--- config.mk ---
export PLATFORM = asap7
export DESIGN_NAME = imem_loader_flat
export DESIGN_NICKNAME = d
export VERILOG_FILES = /design/src/rtl/imem_loader_if.sv /design/src/rtl/imem_loader.sv /design/src/flat_wrapper.sv
export SDC_FILE = /design/constraint.sdc
export NUM_CORES = 2
export LEC_CHECK = 0
export BUFFER_PORTS_ARGS = -buffer_cell BUFx4_ASAP7_75t_R
export CORE_UTILIZATION = 65
export CORNER = TC
export DETAILED_ROUTE_END_ITERATION = 6
export GPL_TIMING_DRIVEN = 0
export HOLD_SLACK_MARGIN = 10.0
export PLACE_DENSITY = 0.94
export SYNTH_ARGS = -nofsm -noshare
export SYNTH_HDL_FRONTEND = slang
export SYNTH_SLANG_ARGS = --single-unit
--- constraint.sdc ---
# times in ps, capacitances in fF
create_clock -name clk -period 771 [get_ports clk]
set_input_delay 154.2 -clock clk [delete_from_list [all_inputs] [get_ports clk]]
set_output_delay 154.2 -clock clk [all_outputs]
set_load 3 [all_outputs]
--- src/rtl/imem_loader_if.sv ---
// Instruction-memory loader bus: fetch port, load control and byte stream.
interface imem_loader_if #(
  parameter int AW = 6
);
  logic [31:0] pc;
  logic [31:0] instr;
  logic        load_start;
  logic [AW:0] load_len;
  logic        in_valid;
  logic [7:0]  in_data;
  logic        in_ready;
  logic        cpu_rst;
  logic        load_done;

  modport master (
    output pc, load_start, load_len, in_valid, in_data,
    input  instr, in_ready, cpu_rst, load_done
  );

  modport slave (
    input  pc, load_start, load_len, in_valid, in_data,
    output instr, in_ready, cpu_rst, load_done
  );
endinterface

--- src/rtl/imem_loader.sv ---
// Boot loader for a 2**AW-word instruction memory: assembles a big-endian byte
// stream into words, then serves zero-latency fetches while holding the core in reset until done.
module imem_loader #(
  parameter int AW = 6
) (
  input logic           clk,
  input logic           rst,
  imem_loader_if.slave  bus
);
  localparam int DEPTH = 2 ** AW;
  localparam logic [AW:0] DEPTH_L = {1'b1, {AW{1'b0}}};

  typedef enum logic [1:0] {IDLE, LOAD, RUN} state_t;

  state_t        state, state_n;
  logic [AW:0]   len;
  logic [AW:0]   wcnt;
  logic [AW-1:0] waddr;
  logic [1:0]    bcnt;
  logic [23:0]   shreg;
  logic          done_q, done_n;
  logic [31:0]   mem [DEPTH];

  logic [AW:0]   len_clamp;
  logic          start_ok;
  logic          accept;
  logic          word_we;
  logic          last_word;
  logic          pc_hi_unused;

  // Only the low AW bits of pc address the memory; upper bits alias.
  assign pc_hi_unused = ^bus.pc[31:AW];

  assign len_clamp = (bus.load_len > DEPTH_L) ? DEPTH_L : bus.load_len;
  assign start_ok  = bus.load_start && (state == IDLE || state == RUN);
  assign accept    = (state == LOAD) && bus.in_valid;
  assign word_we   = accept && (bcnt == 2'd3);
  assign last_word = word_we && ((wcnt + 1'b1) == len);

  always_comb begin
    state_n = state;
    done_n  = 1'b0;
    unique case (state)
      IDLE, RUN: begin
        if (bus.load_start) begin
          // A zero-length load has nothing to stream; go straight to RUN.
          if (len_clamp == '0) begin
            state_n = RUN;
            done_n  = 1'b1;
          end else begin
            state_n = LOAD;
          end
        end
      end
      LOAD: begin
        if (last_word) begin
          state_n = RUN;
          done_n  = 1'b1;
        end
      end
      default: state_n = IDLE;
    endcase
  end

  always_ff @(posedge clk or posedge rst) begin
    if (rst) begin
      state  <= IDLE;
      len    <= '0;
      wcnt   <= '0;
      waddr  <= '0;
      bcnt   <= '0;
      shreg  <= '0;
      done_q <= 1'b0;
    end else begin
      state  <= state_n;
      done_q <= done_n;
      if (start_ok) begin
        len   <= len_clamp;
        wcnt  <= '0;
        waddr <= '0;
        bcnt  <= '0;
      end else if (accept) begin
        bcnt  <= bcnt + 2'd1;
        shreg <= {shreg[15:0], bus.in_data};
        if (bcnt == 2'd3) begin
          waddr <= waddr + 1'b1;
          wcnt  <= wcnt + 1'b1;
        end
      end
    end
  end

  // Memory is deliberately not reset so a reload only touches the words it writes.
  always_ff @(posedge clk) begin
    if (word_we)
      mem[waddr] <= {shreg, bus.in_data};
  end

  assign bus.in_ready  = (state == LOAD);
  assign bus.cpu_rst   = (state != RUN);
  assign bus.load_done = done_q;
  assign bus.instr     = (state == RUN) ? mem[bus.pc[AW-1:0]] : 32'h0000_0000;
endmodule

--- src/flat_wrapper.sv ---
// flat-port wrapper written by rule: the top's interface ports become plain ports
module imem_loader_flat 
#(
  parameter int AW = 6
)
  (clk, rst, bus_pc, bus_load_start, bus_load_len, bus_in_valid, bus_in_data, bus_instr, bus_in_ready, bus_cpu_rst, bus_load_done);
  imem_loader_if #(.AW(AW)) bus_i ();
  input logic clk;
  input logic rst;
  input wire logic [$bits(bus_i.pc)-1:0] bus_pc;
  input wire logic [$bits(bus_i.load_start)-1:0] bus_load_start;
  input wire logic [$bits(bus_i.load_len)-1:0] bus_load_len;
  input wire logic [$bits(bus_i.in_valid)-1:0] bus_in_valid;
  input wire logic [$bits(bus_i.in_data)-1:0] bus_in_data;
  output wire logic [$bits(bus_i.instr)-1:0] bus_instr;
  output wire logic [$bits(bus_i.in_ready)-1:0] bus_in_ready;
  output wire logic [$bits(bus_i.cpu_rst)-1:0] bus_cpu_rst;
  output wire logic [$bits(bus_i.load_done)-1:0] bus_load_done;
  assign bus_i.pc = bus_pc;
  assign bus_i.load_start = bus_load_start;
  assign bus_i.load_len = bus_load_len;
  assign bus_i.in_valid = bus_in_valid;
  assign bus_i.in_data = bus_in_data;
  assign bus_instr = bus_i.instr;
  assign bus_in_ready = bus_i.in_ready;
  assign bus_cpu_rst = bus_i.cpu_rst;
  assign bus_load_done = bus_i.load_done;
  imem_loader #(.AW(AW)) u_core (.clk(clk), .rst(rst), .bus(bus_i));
endmodule
==> impl_metrics.ini <==
[sta]
worstMarginPinSlew_ps = 182
setup_slack_ps = -45.1
hold_viol = 0
slew_headroom_pct = 43.3
max_freq_mhz = 1230
setup_viol = 31
finClkSkew_ps = 18.9
final_max_slew_viol_count = 0
rsz0062_at_grt = no
finalCritPeriodShare_pct = 106
period_minus_slack_ps = 816

[global_routing]
grt_max_degree = 34
grt.overflow.total = 0
grt_pass1_vias = 109555
groute.usage.overall_pct = 33.7
grt_pass1_wl_mm = 91.0

[placement]
gp_congestion = 0.865
numPortBuffers = 50
hpwl_mm = 50.7
place_ws_ps = -6.78
placed_cell_area_mm2 = 0.00149

[worst_setup_path]
start_kind = input port
required_ps = 617
path_common_cell = BUFx3
crit_chain = BUFx3 > INVx1 > BUFx3 > BUFx3 > BUFx2 > AOI211x1 > OA33x2 > AO21x1 > AO32x1 > BUFx4
ff2ff_setup_slack_ps = 283
crit_fanout = 10
worst_r2r_endpoint = u_core.mem[10][13]$_DFFE_PP_
worst_setup_path_end_kind = output pin
endpoint = bus_instr[11]
crit_start = bus_pc[1]
slowest_delay_ps = 71
slowest_stage = BUFx2
path_class = in2out
r2r_start = u_core.bcnt[0]$_DFFE_PP0P_
reg2regPathDepth = 8
worstPathArrival_ps = 662

[worst_hold_path]
holdCritPathClass = reg2reg

[die]
ios = 86
die_h_um = 49.5
die-area_mm2 = 0.00245
coreArea_mm2 = 0.00224
chipWidth_um = 49.5
rows = 175
initial_utilization_pct = 65.4

[clocking]
cts_htree_levels = 3
cts_tree = done
cts_setup_buffers = 0
clkTransAtPathRegs_ps = 18
clock-root-buffer = BUFx16f
clkLatencyLatePin_ps = 121
cts_max_path_buffers = 3
cts_buffers = 106
cts_num_sinks = 2097

[pwr]
peakVddDrop_uv = 4520
total_power_mw = 9.66
p_leak_nw = 1520
p_per_area_mw_per_mm2 = 6230

[routing]
wl_m4_mm = 18.8
vias = 140590
wl_m2_mm = 12.6
drt_pre_antenna_iters = 7
via_per_inst = 11.7
drc = 0
wire_per_inst_um = 6.06
drt_iter0_drc = 7191
route.m3.wl_mm = 25.6
drt-total-wl_mm = 72.9
ant_nets = 0

[cells_and_area]
n_antenna_cell = 0
nets = 11553
num-fill-cells = 9546
stdcell_area_mm2 = 0.00155
syn_to_final_growth_pct = 5.64
drive_above_1_share_pct = 30.8

[synthesis]
ys_warn_count = 1
yosysSeqAreaShare_pct = 42.0
avgSynthCellArea_um2 = 0.130
syn-cell-area_mm2 = 0.00147
synth-seq-cells = 2097
synth.distinct_cells = 42
synth_cells = 11295

[run]
drv_cap = 0

[outcome]
status = complete, but fails checks
violations = negative setup slack
-- placed cells by master (no fill, tap or decap), types with 23 or more instances in the layout --
master,instances
OR2x2,144
AOI211x1,99
BUFx3,105
INVx1,734
AND2x2,251
BUFx2,1138
AO21x1,630
AO32x1,23
DFFHQNx1,2048
OR3x1,193
TIEHIx1,49
BUFx4,50
BUFx24,109
NAND2x1,1231
OR4x1,79
DFFASRHQNx1,49
NOR2x1,62
OA33x2,31
AOI21x1,1352
OA211x2,820
AND3x1,1384
OAI21x1,34
OA21x2,763
-- synth_stat cells (all sizes together) --
master / number / area [µm²]
AND2: 252 / 22.1
AOI211: 99 / 17.3
AO222: 1 / 0.175
AND3: 1384 / 121
AO22: 1 / 0.131
AND4: 19 / 1.97
INV: 736 / 32.2
OA221: 2 / 0.467
XOR2: 1 / 0.160
OA33: 31 / 4.52
OA22: 6 / 0.875
DFFHQN: 2048 / 597
OA21: 763 / 77.9
OAI21: 34 / 3.97
DFFASRHQN: 49 / 18.6
BUF: 1245 / 93.1
NOR2: 62 / 5.42
OR2: 144 / 12.6
OR5: 4 / 0.467
OA211: 820 / 95.6
AO21: 630 / 55.1
OR4: 79 / 8.06
XNOR2: 12 / 1.92
OA222: 1 / 0.175
OR3: 193 / 16.9
TIEHI: 1 / 0.0437
OA31: 1 / 0.219
OAI22: 16 / 2.33
AO221: 18 / 2.62
AO33: 20 / 2.92
NAND2: 1247 / 110
AO211: 1 / 0.233
AO32: 23 / 2.68
AOI21: 1352 / 158
-- metrics by stage --
stage | cells | utilization (%) | hold WS (ps) | TNS (ps)
CTS | 12032 | 69.1 | 44.6 | 0
finish | 12032 | 69.1 | 52.3 | -830
global route | 12032 | 69.1 | 52.9 | 0
global placement | 11831 | 66.3 | 51.6 | -15.3
floorplan | 11343 | - | 50.4 | 0
detailed placement | 11832 | 66.3 | 52.2 | -14.0
-- metal layers --
metal	up-vias	track usage, %	part of all wire, %
M2	65915	51.8	17
M5	3162	28.2	15
M4	9165	33.9	26
M1	39151	-	-
M7	-	1.51	0.89
M3	22685	52.4	35
M6	512	7.87	5.8
-- cell families (layout without fill, tap and decap cells) --
family | after synthesis | after routing | synth area share, %
compound gates | 3819 | 3819 | 29.0
xor+xnor | 13 | 13 | 0.142
buf+inv | 1981 | 2232 | 8.55
flops | 2097 | 2097 | 42.0
other cells | 1 | 49 | 0.00298
simple gates | 3384 | 3384 | 20.4
-- registers in the layout, summed over array words and instances (netlist names) --
register	cells
u_core.bcnt	2
u_core.len	7
u_core.state	2
u_core.bus.load_done	1
u_core.mem	2048
u_core.shreg	24
u_core.waddr	6
u_core.wcnt	7
-- critical path: cells and delay by family --
| kind | cells | cell delay (ps) |
|---|---|---|
| compound gates | 4 | 193 |
| buf+inv | 6 | 264 |
-- timing repair --
item	in CTS	in global routing
setup endpoints to repair	6	5
hold buffers	0	0
gates cloned	0	0
gates resized for setup	5	5
-- report_power, final --
group	total [mW]	internal (mW)	switching (mW)
registers	4.35	4.02	0.331
logic	2.38	0.878	1.50
clock network	2.93	1.67	1.25
-- final cells by class --
type | count | area (µm²) | share of cell area [%]
Buffer | 1245 | 93.3 | 6.02
Clock buffer | 163 | 57.0 | 3.68
Clock inverter | 37 | 5.29 | 0.342
Inverter | 736 | 32.2 | 2.08
Multi-Input combinational cell | 7216 | 726 | 46.8
Sequential cell | 2097 | 616 | 39.7
Tap cell | 438 | 12.8 | 0.824
Tie cell | 49 | 2.14 | 0.138
Timing Repair Buffer | 51 | 5.42 | 0.350
-- worst min path at each step --
stage                                 startpoint  cells past startpoint                            to
floorplan           u_core.mem[31][18]$_DFFE_PP_                      1  u_core.mem[31][18]$_DFFE_PP_
global placement    u_core.mem[51][10]$_DFFE_PP_                      1  u_core.mem[51][10]$_DFFE_PP_
detailed placement   u_core.mem[7][22]$_DFFE_PP_                      1   u_core.mem[7][22]$_DFFE_PP_
CTS                                          rst                      2   u_core.shreg[6]$_DFFE_PP0P_
global route         u_core.mem[7][22]$_DFFE_PP_                      1   u_core.mem[7][22]$_DFFE_PP_
finish               u_core.mem[7][22]$_DFFE_PP_                      1   u_core.mem[7][22]$_DFFE_PP_
Note: power is estimated with default switching activity, not from simulation.
